Note: the PDK is modified. The flow below ran on IHP SG13G2 with a modified .lib file, in which the cells' delays, pin capacitances and power were randomly rescaled. The results are therefore not those of the original IHP SG13G2. The other PDK files (.lef, .gds, wire RC) are unchanged.

## src/rtl/fft_pkg.sv

```systemverilog
// rtl/fft_pkg.sv - shared widths, state encoding and group pack/unpack for the 16-point FFT front end
package fft_pkg;

    localparam int CW  = 17;
    localparam int FW  = 2 * CW;
    localparam int GW  = 4 * FW;
    localparam int NPT = 16;

    typedef enum logic [1:0] {
        LOAD    = 2'd0,
        ISSUE1  = 2'd1,
        WAIT_WB = 2'd2,
        ISSUE2  = 2'd3
    } state_t;

    typedef logic [FW-1:0] field_t;

    // Group layout is {in4, in3, in2, in1}, in1 in the least significant field.
    function automatic logic [GW-1:0] pack_group(input field_t f1, input field_t f2,
                                                  input field_t f3, input field_t f4);
        return {f4, f3, f2, f1};
    endfunction

    function automatic field_t unpack_field(input logic [GW-1:0] g, input logic [1:0] idx);
        field_t f;
        case (idx)
            2'd0:    f = g[FW-1:0];
            2'd1:    f = g[2*FW-1:FW];
            2'd2:    f = g[3*FW-1:2*FW];
            default: f = g[4*FW-1:3*FW];
        endcase
        return f;
    endfunction

endpackage

```

## src/rtl/fft_s2p_ctrl.sv

```systemverilog
// rtl/fft_s2p_ctrl.sv - frame FSM with load pointer, issue counter and writeback counter
module fft_s2p_ctrl
    import fft_pkg::*;
(
    input  logic       i_clk,
    input  logic       i_rst_n,
    input  logic       i_in_valid,
    input  logic       i_wb_valid,
    input  logic [2:0] i_wb_rotation,
    output state_t     o_state,
    output logic [3:0] o_wp,
    output logic [1:0] o_cnt,
    output logic       o_load_we,
    output logic       o_wb_we,
    output logic       o_frame_done
);

    state_t     r_state;
    state_t     w_state_nxt;
    logic [3:0] r_wp;
    logic [3:0] w_wp_nxt;
    logic [1:0] r_cnt;
    logic [1:0] w_cnt_nxt;
    logic [2:0] r_wb_cnt;
    logic [2:0] w_wb_cnt_nxt;
    logic [2:0] w_wb_sum;
    logic       w_wb_all;
    logic       r_frame_done;
    logic       w_frame_done_nxt;
    logic       w_load_we;
    logic       w_wb_we;

    assign w_load_we = (r_state == LOAD) && i_in_valid && i_rst_n;
    assign w_wb_we   = ((r_state == ISSUE1) || (r_state == WAIT_WB)) && i_wb_valid
                       && !i_wb_rotation[2];
    // Counting the writeback accepted this cycle lets stage 2 start right after the 4th write.
    assign w_wb_sum  = r_wb_cnt + {2'b00, w_wb_we};
    assign w_wb_all  = w_wb_sum[2];

    always_ff @(posedge i_clk or negedge i_rst_n) begin
        if (!i_rst_n) begin
            r_state      <= LOAD;
            r_wp         <= '0;
            r_cnt        <= '0;
            r_wb_cnt     <= '0;
            r_frame_done <= 1'b0;
        end else begin
            r_state      <= w_state_nxt;
            r_wp         <= w_wp_nxt;
            r_cnt        <= w_cnt_nxt;
            r_wb_cnt     <= w_wb_cnt_nxt;
            r_frame_done <= w_frame_done_nxt;
        end
    end

    always_comb begin
        w_state_nxt      = r_state;
        w_wp_nxt         = r_wp;
        w_cnt_nxt        = r_cnt;
        w_wb_cnt_nxt     = w_wb_sum;
        w_frame_done_nxt = 1'b0;
        case (r_state)
            LOAD: begin
                if (w_load_we) begin
                    w_wp_nxt = r_wp + 4'd1;
                    if (r_wp == 4'(NPT - 1)) begin
                        w_state_nxt  = ISSUE1;
                        w_cnt_nxt    = '0;
                        w_wb_cnt_nxt = '0;
                    end
                end
            end
            ISSUE1: begin
                w_cnt_nxt = r_cnt + 2'd1;
                if (r_cnt == 2'd3) begin
                    if (w_wb_all) begin
                        w_state_nxt  = ISSUE2;
                        w_wb_cnt_nxt = '0;
                    end else begin
                        w_state_nxt = WAIT_WB;
                    end
                end
            end
            WAIT_WB: begin
                if (w_wb_all) begin
                    w_state_nxt  = ISSUE2;
                    w_cnt_nxt    = '0;
                    w_wb_cnt_nxt = '0;
                end
            end
            ISSUE2: begin
                w_cnt_nxt = r_cnt + 2'd1;
                if (r_cnt == 2'd3) begin
                    w_state_nxt      = LOAD;
                    w_frame_done_nxt = 1'b1;
                end
            end
            default: w_state_nxt = LOAD;
        endcase
    end

    assign o_state      = r_state;
    assign o_wp         = r_wp;
    assign o_cnt        = r_cnt;
    assign o_load_we    = w_load_we;
    assign o_wb_we      = w_wb_we;
    assign o_frame_done = r_frame_done;

endmodule

```

## src/rtl/fft_s2p_buffer.sv

```systemverilog
// rtl/fft_s2p_buffer.sv - serial-to-parallel frame buffer feeding the radix-4 butterfly
module fft_s2p_buffer
    import fft_pkg::*;
#(
    parameter int IN_W = 16
) (
    input  logic            clk,
    input  logic            reset,
    input  logic            in_valid,
    input  logic [IN_W-1:0] in_re,
    input  logic [IN_W-1:0] in_im,
    output logic            in_ready,
    output logic [GW-1:0]   calc_in,
    output logic            calc_valid,
    output logic [2:0]      rotation,
    input  logic            wb_valid,
    input  logic [2:0]      wb_rotation,
    input  logic [GW-1:0]   wb_data,
    output logic            busy,
    output logic            frame_done
);

    state_t        w_state;
    logic [3:0]    w_wp;
    logic [1:0]    w_cnt;
    logic          w_load_we;
    logic          w_wb_we;
    logic          w_frame_done;
    logic [CW-1:0] w_re_ext;
    logic [CW-1:0] w_im_ext;
    field_t        w_f [4];
    logic [GW-1:0] w_group;
    field_t        r_mem [NPT];

    fft_s2p_ctrl u_ctrl (
        .i_clk         (clk),
        .i_rst_n       (reset),
        .i_in_valid    (in_valid),
        .i_wb_valid    (wb_valid),
        .i_wb_rotation (wb_rotation),
        .o_state       (w_state),
        .o_wp          (w_wp),
        .o_cnt         (w_cnt),
        .o_load_we     (w_load_we),
        .o_wb_we       (w_wb_we),
        .o_frame_done  (w_frame_done)
    );

    assign w_re_ext = {{(CW - IN_W){in_re[IN_W-1]}}, in_re};
    assign w_im_ext = {{(CW - IN_W){in_im[IN_W-1]}}, in_im};

    // Sample storage is deliberately left uninitialised by reset; a new frame overwrites it.
    always_ff @(posedge clk) begin
        if (w_load_we) begin
            r_mem[w_wp] <= {w_re_ext, w_im_ext};
        end
        if (w_wb_we) begin
            for (int j = 0; j < 4; j++) begin
                r_mem[{2'(j), wb_rotation[1:0]}] <= unpack_field(wb_data, 2'(j));
            end
        end
    end

    // Stage 1 reads column k (stride 4), stage 2 reads row m (contiguous).
    always_comb begin
        for (int j = 0; j < 4; j++) begin
            if (w_state == ISSUE1) begin
                w_f[j] = r_mem[{2'(j), w_cnt}];
            end else begin
                w_f[j] = r_mem[{w_cnt, 2'(j)}];
            end
        end
    end

    assign w_group    = pack_group(w_f[0], w_f[1], w_f[2], w_f[3]);
    assign calc_valid = (w_state == ISSUE1) || (w_state == ISSUE2);
    assign calc_in    = calc_valid ? w_group : '0;
    assign rotation   = calc_valid ? {w_state == ISSUE2, w_cnt} : 3'd0;
    assign in_ready   = (w_state == LOAD);
    assign busy       = (w_state != LOAD);
    assign frame_done = w_frame_done;

endmodule
```

## config.mk

```make
export PLATFORM = ihp-sg13g2
export DESIGN_NAME = fft_s2p_buffer
export DESIGN_NICKNAME = d
export VERILOG_FILES = /design/src/rtl/fft_pkg.sv /design/src/rtl/fft_s2p_ctrl.sv /design/src/rtl/fft_s2p_buffer.sv
export SDC_FILE = /design/constraint.sdc
export NUM_CORES = 1
export LEC_CHECK = 0
export BUFFER_PORTS_ARGS = -buffer_cell sg13g2_buf_2
export CORE_UTILIZATION = 55
export CTS_BUF_LIST = sg13g2_buf_4 sg13g2_buf_8
export DETAILED_ROUTE_END_ITERATION = 6
export GPL_TIMING_DRIVEN = 0
export LIB_FILES = /design/modified/sg13g2_stdcell_typ_1p20V_25C.lib
export PLACE_DENSITY = 0.87
export SYNTH_ARGS = -nofsm -noshare
export SYNTH_HDL_FRONTEND = slang
export SYNTH_HIERARCHICAL = 1
export SYNTH_SLANG_ARGS = --single-unit
```

## constraint.sdc

```tcl
create_clock -name clk -period 2.8 [get_ports clk]
set_input_delay 0.56 -clock clk [delete_from_list [all_inputs] [get_ports clk]]
set_output_delay 0.56 -clock clk [all_outputs]
set_load 0.05 [all_outputs]
```

## ihp-sg13g2_excerpts/config.mk

```make
# Excerpt of ihp-sg13g2/config.mk
# The design's config.mk overrides what is set with ?=.
export DONT_USE_CELLS += \
sg13g2_lgcp_1 \
sg13g2_sighold \
sg13g2_slgcp_1 \
sg13g2_dfrbp_2
export CORE_MARGIN ?= 17.5
export PLACE_DENSITY ?= 0.65
export MIN_ROUTING_LAYER    ?= Metal2
export MAX_ROUTING_LAYER    ?= Metal5
```

## ihp-sg13g2_excerpts/tech.lef

```lef
# Excerpt of ihp-sg13g2/lef/sg13g2_tech.lef
LAYER Metal1
  TYPE ROUTING ;
  DIRECTION HORIZONTAL ;
  PITCH 0.42 ;
  WIDTH 0.16 ;
END Metal1
LAYER Metal2
  TYPE ROUTING ;
  DIRECTION VERTICAL ;
  PITCH 0.48 ;
  WIDTH 0.20 ;
END Metal2
LAYER Metal3
  TYPE ROUTING ;
  DIRECTION HORIZONTAL ;
  PITCH 0.42 ;
  WIDTH 0.20 ;
END Metal3
LAYER Metal4
  TYPE ROUTING ;
  DIRECTION VERTICAL ;
  PITCH 0.48 ;
  WIDTH 0.20 ;
END Metal4
LAYER Metal5
  TYPE ROUTING ;
  DIRECTION HORIZONTAL ;
  PITCH 0.42 ;
  WIDTH 0.20 ;
END Metal5
# Excerpt of ihp-sg13g2/lef/sg13g2_stdcell.lef
SITE CoreSite
  CLASS CORE ;
  SIZE 0.48 BY 3.78 ;
END CoreSite
```

## ihp-sg13g2_excerpts/setRC.tcl

```tcl
# Excerpt of ihp-sg13g2/setRC.tcl
# Resistance in kohm and capacitance in pF, per um of wire. Final timing uses extracted values instead.
set_layer_rc -layer Metal2 -resistance 2.53519E-03 -capacitance 1.69121E-04
set_layer_rc -layer Metal3 -resistance 1.54329E-03 -capacitance 1.82832E-04
set_layer_rc -layer Metal4 -resistance 6.31424E-04 -capacitance 1.66454E-04
set_layer_rc -layer Metal5 -resistance 6.84051E-04 -capacitance 8.57431E-05
set_wire_rc -signal -resistance 2.07259E-03 -capacitance 1.73072E-04
set_wire_rc -clock -resistance 2.48603E-03 -capacitance 1.44812E-04
```

## ihp-sg13g2_excerpts/modified/cells.lib

```liberty
/* modified .lib: these are not the original PDK's values */
/* An excerpt, not the whole library; the values are the modified ones that the flow read. It holds,
   for a selection of cell families, the type with the most total area after synthesis of run 1. It
   also covers part of the worst setup path after synthesis of run 1. Delay tables are given for
   some arcs of that path, cut to the rows and columns near its slews and loads. Of an arc's
   conditions, only those that set its delay on the path are kept. The other tables are samples, cut
   to their first index points. Everything else is left out. */
/* /design/modified/sg13g2_stdcell_typ_1p20V_25C.lib (modified) */
library (sg13g2_stdcell_typ_1p20V_25C) {
  delay_model : table_lookup;
  capacitive_load_unit (1,pf);
  leakage_power_unit : "1pW";
  time_unit : "1ns";
  voltage_unit : "1V";
  input_threshold_pct_fall : 50;
  input_threshold_pct_rise : 50;
  nom_voltage : 1.2;
  output_threshold_pct_fall : 50;
  output_threshold_pct_rise : 50;
  slew_lower_threshold_pct_fall : 20;
  slew_lower_threshold_pct_rise : 20;
  slew_upper_threshold_pct_fall : 80;
  slew_upper_threshold_pct_rise : 80;
  power_lut_template (POWER_7x7ds1) {
    variable_1 : input_transition_time;
    variable_2 : total_output_net_capacitance;
  }
  lu_table_template (TIMING_DELAY_7x7ds1) {
    variable_1 : input_net_transition;
    variable_2 : total_output_net_capacitance;
  }
  power_lut_template (passive_POWER_7x1ds1) {
    variable_1 : input_transition_time;
  }
  cell (sg13g2_a21oi_1) {
    area : 9.072;
    cell_leakage_power : 220.941;
    pin (Y) {
      direction : "output";
      function : "!((A1*A2)+B1)";
    }
    pin (A1) {
      direction : "input";
      capacitance : 0.0030742;
      rise_capacitance : 0.00304564;
      fall_capacitance : 0.00310276;
    }
    pin (A2) {
      direction : "input";
      capacitance : 0.00311048;
      rise_capacitance : 0.00315774;
      fall_capacitance : 0.00306322;
    }
    pin (B1) {
      direction : "input";
      capacitance : 0.00293586;
      rise_capacitance : 0.00300778;
      fall_capacitance : 0.00286395;
    }
  }
  cell (sg13g2_a221oi_1) {
    area : 14.5152;
    pin (Y) {
      direction : "output";
      function : "!((A1*A2)+(B1*B2)+C1)";
      timing () {
        related_pin : "A2";
        timing_sense : negative_unate;
        timing_type : combinational;
        when : "(A1 * B1 * !B2 * !C1)";
        cell_rise (TIMING_DELAY_7x7ds1) {
          index_1 ("0.0186, 0.0966");
          index_2 ("0.039, 0.0648");
          values ( \
            "0.359852, 0.538894", \
            "0.38492, 0.564389" \
          );
        }
      }
    }
    pin (A1) {
      direction : "input";
      capacitance : 0.00302588;
      rise_capacitance : 0.00300008;
      fall_capacitance : 0.00305169;
    }
    pin (A2) {
      direction : "input";
      capacitance : 0.00306252;
      rise_capacitance : 0.00311178;
      fall_capacitance : 0.00301327;
    }
    pin (B1) {
      direction : "input";
      capacitance : 0.00298302;
      rise_capacitance : 0.00297453;
      fall_capacitance : 0.00299151;
    }
    pin (B2) {
      direction : "input";
      capacitance : 0.003081;
      rise_capacitance : 0.00314695;
      fall_capacitance : 0.00301506;
    }
    pin (C1) {
      direction : "input";
      capacitance : 0.00291302;
      rise_capacitance : 0.00299204;
      fall_capacitance : 0.002834;
    }
  }
  cell (sg13g2_and2_1) {
    area : 9.072;
    cell_leakage_power : 233.937;
    pin (X) {
      direction : "output";
      function : "(A*B)";
      timing () {
        related_pin : "A";
        timing_sense : positive_unate;
        timing_type : combinational;
        cell_rise (TIMING_DELAY_7x7ds1) {
          index_1 ("0.0186, 0.0966");
          index_2 ("0.001, 0.0234");
          values ( \
            "0.0696124, 0.141836", \
            "0.103412, 0.176657" \
          );
        }
      }
    }
    pin (A) {
      direction : "input";
      capacitance : 0.00287309;
      rise_capacitance : 0.00287514;
      fall_capacitance : 0.00287104;
    }
    pin (B) {
      direction : "input";
      capacitance : 0.00286582;
      rise_capacitance : 0.00292613;
      fall_capacitance : 0.0028055;
    }
  }
  cell (sg13g2_buf_2) {
    area : 9.072;
    pin (X) {
      direction : "output";
      function : "A";
      timing () {
        related_pin : "A";
        timing_sense : positive_unate;
        timing_type : combinational;
        cell_rise (TIMING_DELAY_7x7ds1) {
          index_1 ("0.174, 0.3294");
          index_2 ("0.001, 0.0468");
          values ( \
            "0.114201, 0.184716", \
            "0.148208, 0.222825" \
          );
        }
      }
    }
    pin (A) {
      direction : "input";
      capacitance : 0.00261926;
      rise_capacitance : 0.002663;
      fall_capacitance : 0.00257552;
    }
  }
  cell (sg13g2_buf_8) {
    area : 23.5872;
    cell_leakage_power : 1239.92;
    pin (X) {
      direction : "output";
      function : "A";
      internal_power () {
        related_pin : "A";
        rise_power (POWER_7x7ds1) {
          index_1 ("0.0186, 0.0966");
          index_2 ("0.001, 0.1872, 0.312");
          values ( \
            "0.0590496, 0.065803, 0.0661446", \
            "0.0578864, 0.0625595, 0.0641754" \
          );
        }
      }
    }
    pin (A) {
      direction : "input";
      capacitance : 0.00856578;
      rise_capacitance : 0.00870885;
      fall_capacitance : 0.00842272;
    }
  }
  cell (sg13g2_dfrbpq_1) {
    area : 48.9888;
    cell_leakage_power : 500.306;
    pin (Q) {
      direction : "output";
      function : "IQ";
      timing () {
        related_pin : "CLK";
        timing_sense : non_unate;
        timing_type : rising_edge;
        cell_rise (TIMING_DELAY_7x7ds1) {
          index_1 ("0.0186, 0.0966");
          index_2 ("0.039, 0.0648, 0.108");
          values ( \
            "0.188059, 0.239087, 0.323962", \
            "0.215225, 0.265999, 0.35093" \
          );
        }
      }
    }
    pin (CLK) {
      direction : "input";
      capacitance : 0.00268659;
      rise_capacitance : 0.00288027;
      fall_capacitance : 0.00246063;
      internal_power () {
        rise_power (passive_POWER_7x1ds1) {
          index_1 ("0.0186, 0.0966");
          values ( \
            "0.0163493, 0.0157775" \
          );
        }
      }
    }
    pin (D) {
      direction : "input";
      capacitance : 0.00137703;
      rise_capacitance : 0.00136724;
      fall_capacitance : 0.00138683;
    }
    pin (RESET_B) {
      direction : "input";
      capacitance : 0.00493406;
      rise_capacitance : 0.00494369;
      fall_capacitance : 0.00492603;
    }
    ff (IQ,IQN) {
      clear : "RESET_B'";
      clocked_on : "CLK";
      next_state : "D";
    }
  }
  cell (sg13g2_inv_1) {
    area : 5.4432;
    cell_leakage_power : 86.3144;
    pin (Y) {
      direction : "output";
      function : "!(A)";
      timing () {
        related_pin : "A";
        timing_sense : negative_unate;
        timing_type : combinational;
        cell_rise (TIMING_DELAY_7x7ds1) {
          index_1 ("0.0186, 0.0966, 0.174");
          index_2 ("0.001, 0.0234, 0.039");
          values ( \
            "0.0252946, 0.104423, 0.157609", \
            "0.0489951, 0.156676, 0.211981", \
            "0.0608349, 0.198067, 0.259822" \
          );
        }
      }
    }
    pin (A) {
      direction : "input";
      capacitance : 0.0041578;
      rise_capacitance : 0.00423284;
      fall_capacitance : 0.00408278;
    }
  }
  cell (sg13g2_mux2_1) {
    area : 18.144;
    cell_leakage_power : 381.825;
    pin (X) {
      direction : "output";
      function : "(!S*A0)+(S*A1)";
      timing () {
        related_pin : "S";
        timing_sense : positive_unate;
        timing_type : combinational;
        when : "(!A0 * A1)";
        cell_rise (TIMING_DELAY_7x7ds1) {
          index_1 ("0.0186, 0.0966, 0.174");
          index_2 ("0.001, 0.0234, 0.039");
          values ( \
            "0.0930037, 0.172675, 0.222914", \
            "0.130426, 0.210777, 0.261141", \
            "0.157222, 0.238845, 0.289314" \
          );
        }
      }
      internal_power () {
        related_pin : "S";
        rise_power (POWER_7x7ds1) {
          index_1 ("0.0186, 0.0966, 0.174");
          index_2 ("0.001, 0.0234");
          values ( \
            "0.0145228, 0.0151318", \
            "0.0143767, 0.0149548", \
            "0.0143268, 0.0147916" \
          );
        }
      }
    }
    pin (A0) {
      direction : "input";
      capacitance : 0.0030308;
      rise_capacitance : 0.00307708;
      fall_capacitance : 0.00298451;
    }
    pin (A1) {
      direction : "input";
      capacitance : 0.00314422;
      rise_capacitance : 0.00319032;
      fall_capacitance : 0.00309813;
    }
    pin (S) {
      direction : "input";
      capacitance : 0.00550484;
      rise_capacitance : 0.00555528;
      fall_capacitance : 0.00545439;
    }
  }
  cell (sg13g2_nand2b_1) {
    area : 9.072;
    cell_leakage_power : 223.795;
    pin (Y) {
      direction : "output";
      function : "!(!A_N*B)";
      timing () {
        related_pin : "A_N";
        timing_sense : positive_unate;
        timing_type : combinational;
        cell_rise (TIMING_DELAY_7x7ds1) {
          index_1 ("0.0186, 0.0966, 0.174");
          index_2 ("0.001, 0.0234, 0.039");
          values ( \
            "0.0421928, 0.095226, 0.130478", \
            "0.0692073, 0.122703, 0.158106", \
            "0.0862448, 0.14023, 0.175577" \
          );
        }
      }
    }
    pin (A_N) {
      direction : "input";
      capacitance : 0.00251124;
      rise_capacitance : 0.00254475;
      fall_capacitance : 0.00247773;
    }
    pin (B) {
      direction : "input";
      capacitance : 0.00338841;
      rise_capacitance : 0.00352096;
      fall_capacitance : 0.00325588;
    }
  }
  cell (sg13g2_nor2b_1) {
    area : 9.072;
    cell_leakage_power : 177.151;
    pin (Y) {
      direction : "output";
      function : "!(A+!B_N)";
      timing () {
        related_pin : "B_N";
        timing_sense : positive_unate;
        timing_type : combinational;
        cell_rise (TIMING_DELAY_7x7ds1) {
          index_1 ("0.0186, 0.0966, 0.174");
          index_2 ("0.001, 0.0234, 0.039");
          values ( \
            "0.0582314, 0.164591, 0.237325", \
            "0.0853975, 0.191958, 0.264915", \
            "0.102861, 0.209568, 0.282499" \
          );
        }
      }
    }
    pin (A) {
      direction : "input";
      capacitance : 0.00324506;
      rise_capacitance : 0.00332709;
      fall_capacitance : 0.00316303;
    }
    pin (B_N) {
      direction : "input";
      capacitance : 0.00251518;
      rise_capacitance : 0.0025487;
      fall_capacitance : 0.00248167;
    }
  }
  cell (sg13g2_o21ai_1) {
    area : 9.072;
    cell_leakage_power : 227.952;
    pin (Y) {
      direction : "output";
      function : "!((A1+A2)*B1)";
      timing () {
        related_pin : "A2";
        timing_sense : negative_unate;
        timing_type : combinational;
        cell_fall (TIMING_DELAY_7x7ds1) {
          index_1 ("0.0186, 0.0966, 0.174");
          index_2 ("0.001, 0.0234");
          values ( \
            "0.0338173, 0.114959", \
            "0.0538064, 0.145117", \
            "0.0647333, 0.169981" \
          );
        }
      }
    }
    pin (A1) {
      direction : "input";
      capacitance : 0.00397843;
      rise_capacitance : 0.00408773;
      fall_capacitance : 0.00386913;
    }
    pin (A2) {
      direction : "input";
      capacitance : 0.00394191;
      rise_capacitance : 0.0041625;
      fall_capacitance : 0.00372132;
    }
    pin (B1) {
      direction : "input";
      capacitance : 0.00378736;
      rise_capacitance : 0.00389355;
      fall_capacitance : 0.00368118;
    }
  }
  cell (sg13g2_or3_1) {
    area : 12.7008;
    cell_leakage_power : 160.938;
    pin (X) {
      direction : "output";
      function : "(A+B+C)";
      timing () {
        related_pin : "A";
        timing_sense : positive_unate;
        timing_type : combinational;
        cell_rise (TIMING_DELAY_7x7ds1) {
          index_1 ("0.0186, 0.0966, 0.174");
          index_2 ("0.001, 0.0234");
          values ( \
            "0.0432528, 0.088572", \
            "0.0706461, 0.11623", \
            "0.0892701, 0.135585" \
          );
        }
      }
    }
    pin (A) {
      direction : "input";
      capacitance : 0.00329467;
      rise_capacitance : 0.00330811;
      fall_capacitance : 0.00328125;
    }
    pin (B) {
      direction : "input";
      capacitance : 0.00321009;
      rise_capacitance : 0.00325676;
      fall_capacitance : 0.00316342;
    }
    pin (C) {
      direction : "input";
      capacitance : 0.00305191;
      rise_capacitance : 0.00317423;
      fall_capacitance : 0.00292961;
    }
  }
  cell (sg13g2_tiehi) {
    area : 7.2576;
    cell_leakage_power : 116.132;
    pin (L_HI) {
      direction : "output";
      function : "1";
    }
  }
  cell (sg13g2_xnor2_1) {
    area : 14.5152;
    cell_leakage_power : 218.139;
    pin (Y) {
      direction : "output";
      function : "!(A^B)";
      timing () {
        related_pin : "A";
        timing_sense : non_unate;
        timing_type : combinational;
        cell_rise (TIMING_DELAY_7x7ds1) {
          index_1 ("0.0186, 0.0966");
          index_2 ("0.001, 0.0234, 0.039");
          values ( \
            "0.0549401, 0.188279, 0.27911", \
            "0.0827572, 0.220769, 0.311968" \
          );
        }
      }
    }
    pin (A) {
      direction : "input";
      capacitance : 0.00652128;
      rise_capacitance : 0.00655978;
      fall_capacitance : 0.00648278;
    }
    pin (B) {
      direction : "input";
      capacitance : 0.00590244;
      rise_capacitance : 0.00592715;
      fall_capacitance : 0.00587773;
    }
  }
}
```

The following results are with the modified .lib, not the original.
* Cells and area after synthesis of run 1, for the excerpt's cell types
Instances and area:
- dfrbpq_1 | count 556, area 27237.8 µm²
- mux2_1 | count 1210, area 21954.2 µm²
- buf_8 | count 94, area 2217.2 µm²
- buf_2 | count 107, area 970.7 µm²
- o21ai_1 | count 93, area 843.7 µm²
- and2_1 | count 84, area 762.0 µm²
- a21oi_1 | count 73, area 662.3 µm²
- nor2b_1 | count 34, area 308.4 µm²
- nand2b_1 | count 29, area 263.1 µm²
- a221oi_1 | count 9, area 130.6 µm²
- inv_1 | count 17, area 92.5 µm²
- xnor2_1 | count 6, area 87.1 µm²
- or3_1 | count 5, area 63.5 µm²
- tiehi | count 1, area 7.3 µm²
- types not in the excerpt (22) | count 568, area 11818.8 µm²
- total | count 2886, area 67419.3 µm²

* Worst setup path after synthesis of run 1, arc by arc
OpenSTA, ideal clock, no wires.
Launch: path kind reg2out, clock arrival at the launching flip-flop 0.0000 ns
Arc by arc:
- dfrbpq_1 | timing arc CLK to Q, transitions rise to rise, input slew 0.0000 ns, fanout 3, load capacitance 0.0700 pF, arc delay 0.2429 ns
- buf_2 | timing arc A to X, transitions rise to rise, input slew 0.2058 ns, fanout 4, load capacitance 0.0122 pF, arc delay 0.1386 ns
- nor2b_1 | timing arc B_N to Y, transitions rise to rise, input slew 0.0428 ns, fanout 1, load capacitance 0.0087 pF, arc delay 0.1033 ns
- buf_8 | timing arc A to X, transitions rise to rise, input slew 0.0753 ns, fanout 6, load capacitance 0.0514 pF, arc delay 0.1002 ns
- buf_8 | timing arc A to X, transitions rise to rise, input slew 0.0397 ns, fanout 10, load capacitance 0.0556 pF, arc delay 0.0849 ns
- mux2_1 | timing arc S to X, transitions rise to rise, input slew 0.0403 ns, fanout 1, load capacitance 0.0042 pF, arc delay 0.1147 ns
- o21ai_1 | timing arc A2 to Y, transitions rise to fall, input slew 0.0422 ns, fanout 1, load capacitance 0.0030 pF, arc delay 0.0474 ns
- a221oi_1 | timing arc A2 to Y, transitions fall to rise, input slew 0.0389 ns, fanout 1, load capacitance 0.0500 pF, arc delay 0.4428 ns
End of the path: data arrival time 1.2747 ns, required time 2.2400 ns, setup slack 0.9653 ns

The following results are with the modified .lib, not the original.
==> flow_summary.ini, run 1 <==
[routing]
antenna_left = 0
wl_um = 231000
routed_via_density = 7.55
wl_per_cell_um = 59.0
drcViolationCount = 0
drtPass1Iterations = 5
drtIter0Drc = 3520
vias = 29600

[synthesis]
post-synth-top-count-cell = mux2_1
synth.top_cells.by_count = 1210 x mux2_1, 556 x dfrbpq_1, 200 x mux4_1, 193 x buf_1, 107 x buf_2
ys_ff_latch = 556
syn_area_per_cell_um2 = 23.4
ys_seq_area_frac = 0.404
synth.area.top_cells = dfrbpq_1 40%, mux2_1 33%, mux4_1 11%, buf_8 3.3%, buf_1 2.1%
ys_types = 36
yosys_warnings = 4
synth_top_cell_by_area = dfrbpq_1
syn_area_um2 = 67400
synth_top_area_share = 0.404
synth-main-ff-cell = dfrbpq_1
synth_cells = 2886

[worst_setup_path]
worstPathArrival_ns = 2.16
cp_max_fo = 8
start_kind = register
critPathKind = register to primary output
end_kind = primary output
worstPathRequired_ns = 2.24

[pwr]
vdd_drop_max_mv = 13.0
power_density_nw_per_um2 = 763
power_leakage_uw = 6.20

[floorplan]
initial_core_util = 0.555
io-pin-count = 318
die_area_um2 = 148000
tap_cells = 0
die_w_um = 385
die_height_um = 385
core_area_um2 = 122000
rows = 92

[placed_design]
place.port_buffers = 147
dp_hpwl_um = 181000
gp_congestion = 0.545
dp_cells = 3818
dpl-instance-area_um2 = 74500

[timing]
setup_viol = 0
worst-slew-pin-transition_ns = 0.557
rsz0062_at_grt = false
min_period_ns = 2.72
hold_slack_ns = 0.243
maxSlewViolCount = 0
period_share = 0.972
fanout_violations = 1
finClkSkew_ns = 0.0107
fmax_mhz = 367
hold_violations = 0
maxSlewHeadroom = 0.778

[run_status]
status = finished with violations
violations = max-fanout violations

[cts]
clkTransAtPathRegs_ns = 0.03
clk_path_buf_depth = 3
cts_tree = done
root_buffer = buf_8
cts_sinks = 556
cts_max_level = 4
postCtsSetupRepairBufs = 0
cts_inserted_buffers = 87
clk_latency_ns = 0.39

[global_route]
grt.overflow.total = 0
antenna_found_initial = 2
grt_first_pass_wirelength_um = 300000
grtUsageTotal = 0.196
grt_pass1_vias = 28100
grt_max_degree = 17

[layout]
instances_no_fill = 3917
areaGrowthSynthToFinish_pct = 14.7
final_cell_area_um2 = 77300
finalNetCount = 4082
drive_gt1_frac = 0.164

[hold_path]
min_path_type = register to register

[flow_run]
maxCapViolCount = 0
-- flip-flops by register name (all words and copies together) (netlist names) --
register	count
u_ctrl/r_wb_cnt	3
u_ctrl/o_frame_done	1
u_ctrl/o_state	2
u_ctrl/o_wp	4
u_ctrl/o_cnt	2
r_mem	544
-- per-layer routing --
metal,up-vias,wire length [um],global-route usage
Metal1,12700,-,-
Metal4,353,31400,0.0543
Metal3,2627,98700,0.304
Metal5,-,7930,0.0224
Metal2,13900,93000,0.415
-- worst paths after layout --
check / start / end / slack (ns) / depth (start not counted)
min in group asynchronous: reset / u_ctrl/r_wb_cnt[2]$_DFF_PN0_ / 0.49 / 2
worst max register to register: u_ctrl/o_state[0]$_DFFE_PN0P_ / r_mem[3][0]$_DFFE_PP_ / 0.43 / 12
max in group asynchronous: reset / u_ctrl/o_frame_done$_DFF_PN0_ / 2.23 / 2
worst max-delay path: u_ctrl/o_cnt[1]$_DFFE_PN0P_ / calc_in[125] / 0.08 / 10
worst min register to register: u_ctrl/o_wp[3]$_DFFE_PN0P_ / u_ctrl/o_wp[3]$_DFFE_PN0P_ / 0.24 / 1
worst min-delay path: u_ctrl/o_wp[3]$_DFFE_PN0P_ / u_ctrl/o_wp[3]$_DFFE_PN0P_ / 0.24 / 1
-- through the flow --
stage | setup TNS, ns | power (uW) | setup slack (ns) | util
2_1_floorplan | 0 | 44800 | 0.965 | -
3_3_place_gp | 0 | 50000 | 0.661 | 0.598
3_5_place_dp | -17.58 | 51700 | -0.752 | 0.613
4_1_cts | 0 | 58000 | 0.00163 | 0.634
5_1_grt | 0 | 59800 | 0.0108 | 0.636
6_report | 0 | 59000 | 0.0782 | 0.636
-- layout by cell type (no fill, tap or decap), types with 2 or more instances in the layout --
cell type / count
nor2b_1: 34
nand3_1: 4
nand2_1: 21
buf_1: 360
nor2_2: 10
buf_16: 15
xor2_1: 3
nand3b_1: 5
and2_1: 84
a21oi_2: 8
dfrbpq_1: 556
or2_1: 2
nor2_1: 6
or3_1: 5
xnor2_1: 6
mux2_1: 1210
o21ai_1: 93
mux4_1: 200
buf_2: 284
buf_8: 205
a21oi_1: 65
mux2_2: 30
a22oi_1: 5
nor3_1: 12
nand2b_2: 3
nand2b_1: 29
tiehi: 544
buf_4: 78
a221oi_1: 9
nor3_2: 7
inv_1: 17
-- cell type report --
class                           instances  area, um^2
Multi-Input combinational cell       1856       34200
Timing Repair Buffer                  389        3570
Buffer                                455        5960
Sequential cell                       556       27200
Fill cell                            5650       44200
Antenna cell                            1        5.44
Tie cell                              544        3950
Clock buffer                           98        2310
Inverter                               18         103
-- what timing repair did --
action                                  CTS  global route
resized for setup                        99            43
endpoints found under the hold margin     0             0
pin swaps                                 4             2
hold buffers                              0             0
endpoints found under the setup margin  122            80
-- cell families (layout without fill, tap and decap cells) --
kind of cell / Yosys count / count (layout) / share of synthesized area
compound gates: 180 / 180 / 0.0251
xor+xnor: 9 / 9 / 0.00194
buf+inv: 473 / 960 / 0.0896
flops: 556 / 556 / 0.404
mux: 1440 / 1440 / 0.448
other cells: 1 / 545 / 0.000108
simple gates: 227 / 227 / 0.0317
-- power by group --
group          switching [uW]  internal, uW
combinational            9810         16700
clock                    2200          4120
sequential               2370         23700
total                   14400         44600
-- critical path: stages, from the launching register on --
cell	delay, ns
dfrbpq_1	0.17
buf_8	0.11
buf_8	0.09
buf_8	0.09
buf_4	0.14
buf_8	0.11
buf_2	0.16
buf_2	0.16
buf_4	0.16
a221oi_1	0.35
buf_4	0.24
(Power assumes the default switching activity.)
==> inputs of run 2 (changes only) <==
==> constraint.sdc (replaced) <==
create_clock -name clk -period 2.8 [get_ports clk]
set_input_delay 0.56 -clock clk [delete_from_list [all_inputs] [get_ports clk]]
set_output_delay 0.56 -clock clk [all_outputs]
set_load 0.1 [all_outputs]
The following results are with the modified .lib, not the original.
==> flow_summary.ini, run 2 (synthesized netlist as in run 1, its figures left out) <==
[run_status]
status = finished with violations
violations = max-fanout violations

[layout]
finalNetCount = 4082
drive_gt1_frac = 0.163
fin_util = 0.638
largest_reg_flops = 544
areaGrowthSynthToFinish_pct = 15.0
instances_no_fill = 3917
mostFrequentLayoutCells = 1210 x mux2_1, 556 x dfrbpq_1, 544 x tiehi
largest-register = r_mem
final_common_cell = mux2_1
final_cell_area_um2 = 77500

[timing]
hold_violations = 0
fmax_mhz = 365
maxSlewHeadroom = 0.780
fanout_violations = 1
maxSlewViolCount = 0
finClkSkew_ns = 0.0169
worst-slew-pin-transition_ns = 0.551
period_share = 0.979
rsz0062_at_grt = false
hold_slack_ns = 0.241
layout_setup_ws_ns = 0.0575
setup_viol = 0
min_period_ns = 2.74

[routing]
drtIter0Drc = 3450
drtPass1Iterations = 5
vias = 29600
wl_um = 231000
antenna_left = 0
wl_per_cell_um = 59.0
drcViolationCount = 0
routed_via_density = 7.57

[global_route]
grt.overflow.total = 0
grt_first_pass_wirelength_um = 301000
grt_pass1_vias = 28000
grtUsageTotal = 0.196
grt_max_degree = 17
antenna_found_initial = 2

[cts]
cts_hold_buf = 0
clk_path_buf_depth = 3
clk_latency_ns = 0.39
cts_sinks = 556
cts_max_level = 4
postCtsSetupRepairBufs = 0
cts_tree = done
cts_inserted_buffers = 87
root_buffer = buf_8
clkTransAtPathRegs_ns = 0.03

[floorplan]
die_height_um = 385
io-pin-count = 318
core_area_um2 = 122000
die_w_um = 385
die_area_um2 = 148000
rows = 92
initial_core_util = 0.555
tap_cells = 0

[worst_setup_path]
end_kind = primary output
start_kind = register
cp_cell_sequence = buf_8 -> inv_4 -> buf_2 -> buf_2 -> buf_2 -> buf_2 -> o21ai_1 -> a21oi_1 -> buf_2
worstPathRequired_ns = 2.24
cp_max_fo = 8
critical_path.top_delay_family = buffers and inverters
crit_buf_inv = 7
critPathKind = register to primary output
crit_path_max_incr_delay_ns = 0.29
path_common_cell = buf_2
cp_slowest_cell = buf_2
worstPathArrival_ns = 2.18

[pwr]
vdd_drop_max_mv = 12.9
power_leakage_uw = 6.19
power_density_nw_per_um2 = 781

[placed_design]
place.port_buffers = 147
dpl-instance-area_um2 = 74500
gp_congestion = 0.545
dp_hpwl_um = 181000
dp_cells = 3818
post-place-ws_ns = -0.821

[flow_run]
maxCapViolCount = 0

[hold_path]
min_path_type = register to register
==> run 2: cell count changes in the layout (fill, tap and decap cells not counted) <==
| cell | change |
|---|---|
| buf_4 | +9 |
| buf_8 | +12 |
| buf_2 | -20 |
| buf_1 | -1 |
| a21oi_2 | -4 |
| a21oi_1 | +4 |
==> run 2: through the flow <==
stage | setup TNS [ns] | total power [uW]
floorplan | 0 | 46100
global placement | 0 | 51400
detailed placement | -21.23 | 53100
CTS | 0 | 59600
global route | 0 | 61400
finish | 0 | 60500
==> run 2: path summary, 6_finish.rpt <==
| check | startpoint | endpoint | slack, ns | depth (start not counted) |
|---|---|---|---|---|
| setup / recovery | u_ctrl/o_cnt[1]$_DFFE_PN0P_ | calc_in[44] | 0.06 | 9 |
| hold / removal | u_ctrl/o_wp[3]$_DFFE_PN0P_ | u_ctrl/o_wp[3]$_DFFE_PN0P_ | 0.24 | 1 |
| setup reg to reg | u_ctrl/o_state[0]$_DFFE_PN0P_ | r_mem[4][1]$_DFFE_PP_ | 0.45 | 13 |
| hold reg to reg | u_ctrl/o_wp[3]$_DFFE_PN0P_ | u_ctrl/o_wp[3]$_DFFE_PN0P_ | 0.24 | 1 |
| max in group asynchronous | reset | u_ctrl/o_frame_done$_DFF_PN0_ | 2.21 | 2 |
| min in group asynchronous | reset | u_ctrl/r_wb_cnt[2]$_DFF_PN0_ | 0.49 | 2 |
==> run 2: worst reg2reg max path: cells and delay by family, from the launching register on <==
kind          cells  stage delay [ns]
simple gates      2             0.26
xor+xnor          1             0.15
buf+inv           9             1.40
mux               1             0.29
flops             1             0.17
==> run 2: layout make-up <==
type	instances	area, um^2
fill	5626	44000
multi-input combinational	1856	34200
sequential	556	27200
buffer	455	5970
tie	544	3950
timing repair buffer	389	3780
clock buffer	98	2310
inverter	18	103
antenna	1	5.44
==> run 2: report_power, final <==
group / internal, uW / switching, uW
clock network: 4120 / 2200
registers: 23700 / 2380
logic: 16900 / 11200
==> run 2: routing by layer <==
| metal | share of wire | up-vias | wire (um) | GRT usage |
|---|---|---|---|---|
| Metal4 | 0.14 | 397 | 32000 | 0.0567 |
| Metal5 | 0.036 | - | 8410 | 0.0203 |
| Metal2 | 0.40 | 14000 | 92200 | 0.414 |
| Metal3 | 0.43 | 2612 | 98400 | 0.306 |
| Metal1 | - | 12700 | - | - |
==> run 2: timing repair <==
item	in CTS	in global routing
pin swaps	4	2
hold endpoints to repair	0	0
setup endpoints to repair	133	71
gates resized for setup	132	40
==> inputs of run 3 (changes only) <==
--- a/config.mk
+++ b/config.mk
@@ -6,12 +6,15 @@
 export NUM_CORES = 1
 export LEC_CHECK = 0
 export BUFFER_PORTS_ARGS = -buffer_cell sg13g2_buf_2
+export CELL_PAD_IN_SITES_DETAIL_PLACEMENT = 1
+export CELL_PAD_IN_SITES_GLOBAL_PLACEMENT = 1
+export CORE_ASPECT_RATIO = 0.9
 export CORE_UTILIZATION = 55
 export CTS_BUF_LIST = sg13g2_buf_4 sg13g2_buf_8
 export DETAILED_ROUTE_END_ITERATION = 6
 export GPL_TIMING_DRIVEN = 0
 export LIB_FILES = /design/modified/sg13g2_stdcell_typ_1p20V_25C.lib
-export PLACE_DENSITY = 0.87
+export PLACE_DENSITY = 0.95
 export SYNTH_ARGS = -nofsm -noshare
 export SYNTH_HDL_FRONTEND = slang
 export SYNTH_HIERARCHICAL = 1
The following results are with the modified .lib, not the original.
==> flow_summary.ini, run 3 (synthesized netlist as in run 1, its figures left out) <==
[layout]
finalNetCount = 4082
final_common_cell = mux2_1
multi_input_area_um2 = 34200
n_antenna_cell = 0
drive_gt1_frac = 0.166
seqCellArea_um2 = 27200
fin_util = 0.640
largest-register = r_mem
largest_reg_flops = 544
mostFrequentLayoutCells = 1210 x mux2_1, 556 x dfrbpq_1, 544 x tiehi
n_fill_cell = 6929
areaGrowthSynthToFinish_pct = 15.0

[worst_setup_path]
worstPathRequired_ns = 2.24
crit_path_max_incr_delay_ns = 0.26
worstPathArrival_ns = 2.20
r2r_start = u_ctrl/o_state[0]$_DFFE_PN0P_
critical_path.top_delay_family = buffers and inverters
end_kind = primary output
cp_cell_sequence = buf_8 -> buf_4 -> buf_4 -> and2_1 -> buf_1 -> buf_4 -> buf_2 -> nand2_1 -> o21ai_1 -> buf_4
startpoint = u_ctrl/o_cnt[1]$_DFFE_PN0P_
path_common_cell = buf_4
critPathKind = register to primary output
cp_slowest_cell = buf_4
start_kind = register
cp_max_fo = 8
crit_buf_inv = 7

[timing]
maxSlewViolCount = 0
finClkSkew_ns = 0.0245
finalSetupTns_ns = 0
fmax_mhz = 362
setup_viol = 0
fanout_violations = 1
maxSlewHeadroom = 0.742
min_period_ns = 2.76
hold_violations = 0
worst-slew-pin-transition_ns = 0.648
period_share = 0.985

[cts]
cts_inserted_buffers = 87
clk_path_buf_depth = 3
cts_max_level = 4
clkTransAtPathRegs_ns = 0.03
clk_latency_ns = 0.40
root_buffer = buf_8
cts_sinks = 556
cts_tree = done

[floorplan]
die_height_um = 367
initial_core_util = 0.556
die_area_um2 = 148000
core_area_um2 = 121000
rows = 87
io-pin-count = 318
die_w_um = 404
tap_cells = 0

[pwr]
power_density_nw_per_um2 = 795
power_leakage_uw = 5.35
vdd_drop_max_mv = 11.4

[routing]
vias = 31100
wl_metal2_um = 104000
wl_per_cell_um = 65.0
metal4WireLength_um = 33500
drcViolationCount = 0
routed-wl-metal3_um = 111000
drtIter0Drc = 4005
wl_um = 255000
antenna_left = 0
routed_via_density = 7.93
drtPass1Iterations = 5

[flow_run]
maxCapViolCount = 0

[global_route]
antenna_found_initial = 1
grtUsageTotal = 0.216
grt.overflow.total = 0
grt_max_degree = 17
grt_first_pass_wirelength_um = 330000
grt_pass1_vias = 29400

[hold_path]
min_path_type = register to register
hp-start = u_ctrl/o_wp[3]$_DFFE_PN0P_

[placed_design]
dp_hpwl_um = 194000
gp_congestion = 0.545
place.port_buffers = 147

[run_status]
status = finished with violations
violations = max-fanout violations
-- run 3: routing by layer --
metal,up-vias,global-route usage,share of wire
Metal5,-,0.0117,0.023
Metal2,15200,0.469,0.41
Metal1,12700,-,-
Metal4,308,0.0590,0.13
Metal3,2927,0.343,0.43
-- run 3: repair_timing --
item / 4_1_cts / 5_1_grt
setup buffers: 0 / 0
setup endpoints to repair: 135 / 79
hold buffers: 0 / 0
pin swaps: 4 / 5
gates resized for setup: 144 / 43
-- run 3: worst paths after layout --
kind,to,slack [ns],cells after the start
worst min-delay path,u_ctrl/o_wp[3]$_DFFE_PN0P_,0.25,1
worst max-delay path,calc_in[47],0.04,10
worst max register to register,r_mem[3][5]$_DFFE_PP_,0.27,12
worst min register to register,u_ctrl/o_wp[3]$_DFFE_PN0P_,0.25,1
min in group asynchronous,u_ctrl/r_wb_cnt[2]$_DFF_PN0_,0.47,2
max in group asynchronous,u_ctrl/o_frame_done$_DFF_PN0_,2.23,2
-- run 3: cell type report --
cell class                 instances  area share
sequential                       556       0.351
tie                              544      0.0509
timing repair buffer             389      0.0493
buffer                           455      0.0770
inverter                          18     0.00133
multi-input combinational       1856       0.440
clock inverter                     1   0.0000702
clock buffer                      99      0.0299
-- run 3: metrics by stage --
| step | worst slack (ns) | hold WS (ns) | power, uW | instances | area, um^2 |
|---|---|---|---|---|---|
| after global placement | 0.594 | 0.229 | 51600 | 3576 | 72700 |
| after CTS | 0.000359 | 0.256 | 60300 | 3918 | 77300 |
| after detailed placement | -0.998 | 0.249 | 53600 | 3818 | 74500 |
| final | 0.0413 | 0.251 | 61600 | 3918 | 77600 |
| after global routing | -0.0156 | 0.280 | 62300 | 3918 | 77600 |
| after floorplan | 0.488 | 0.218 | 46100 | 3429 | 71400 |
-- run 3: power by group --
part	switching (uW)	internal, uW
sequential	2510	23700
clock	2280	4120
combinational	12000	17000
total	16800	44800
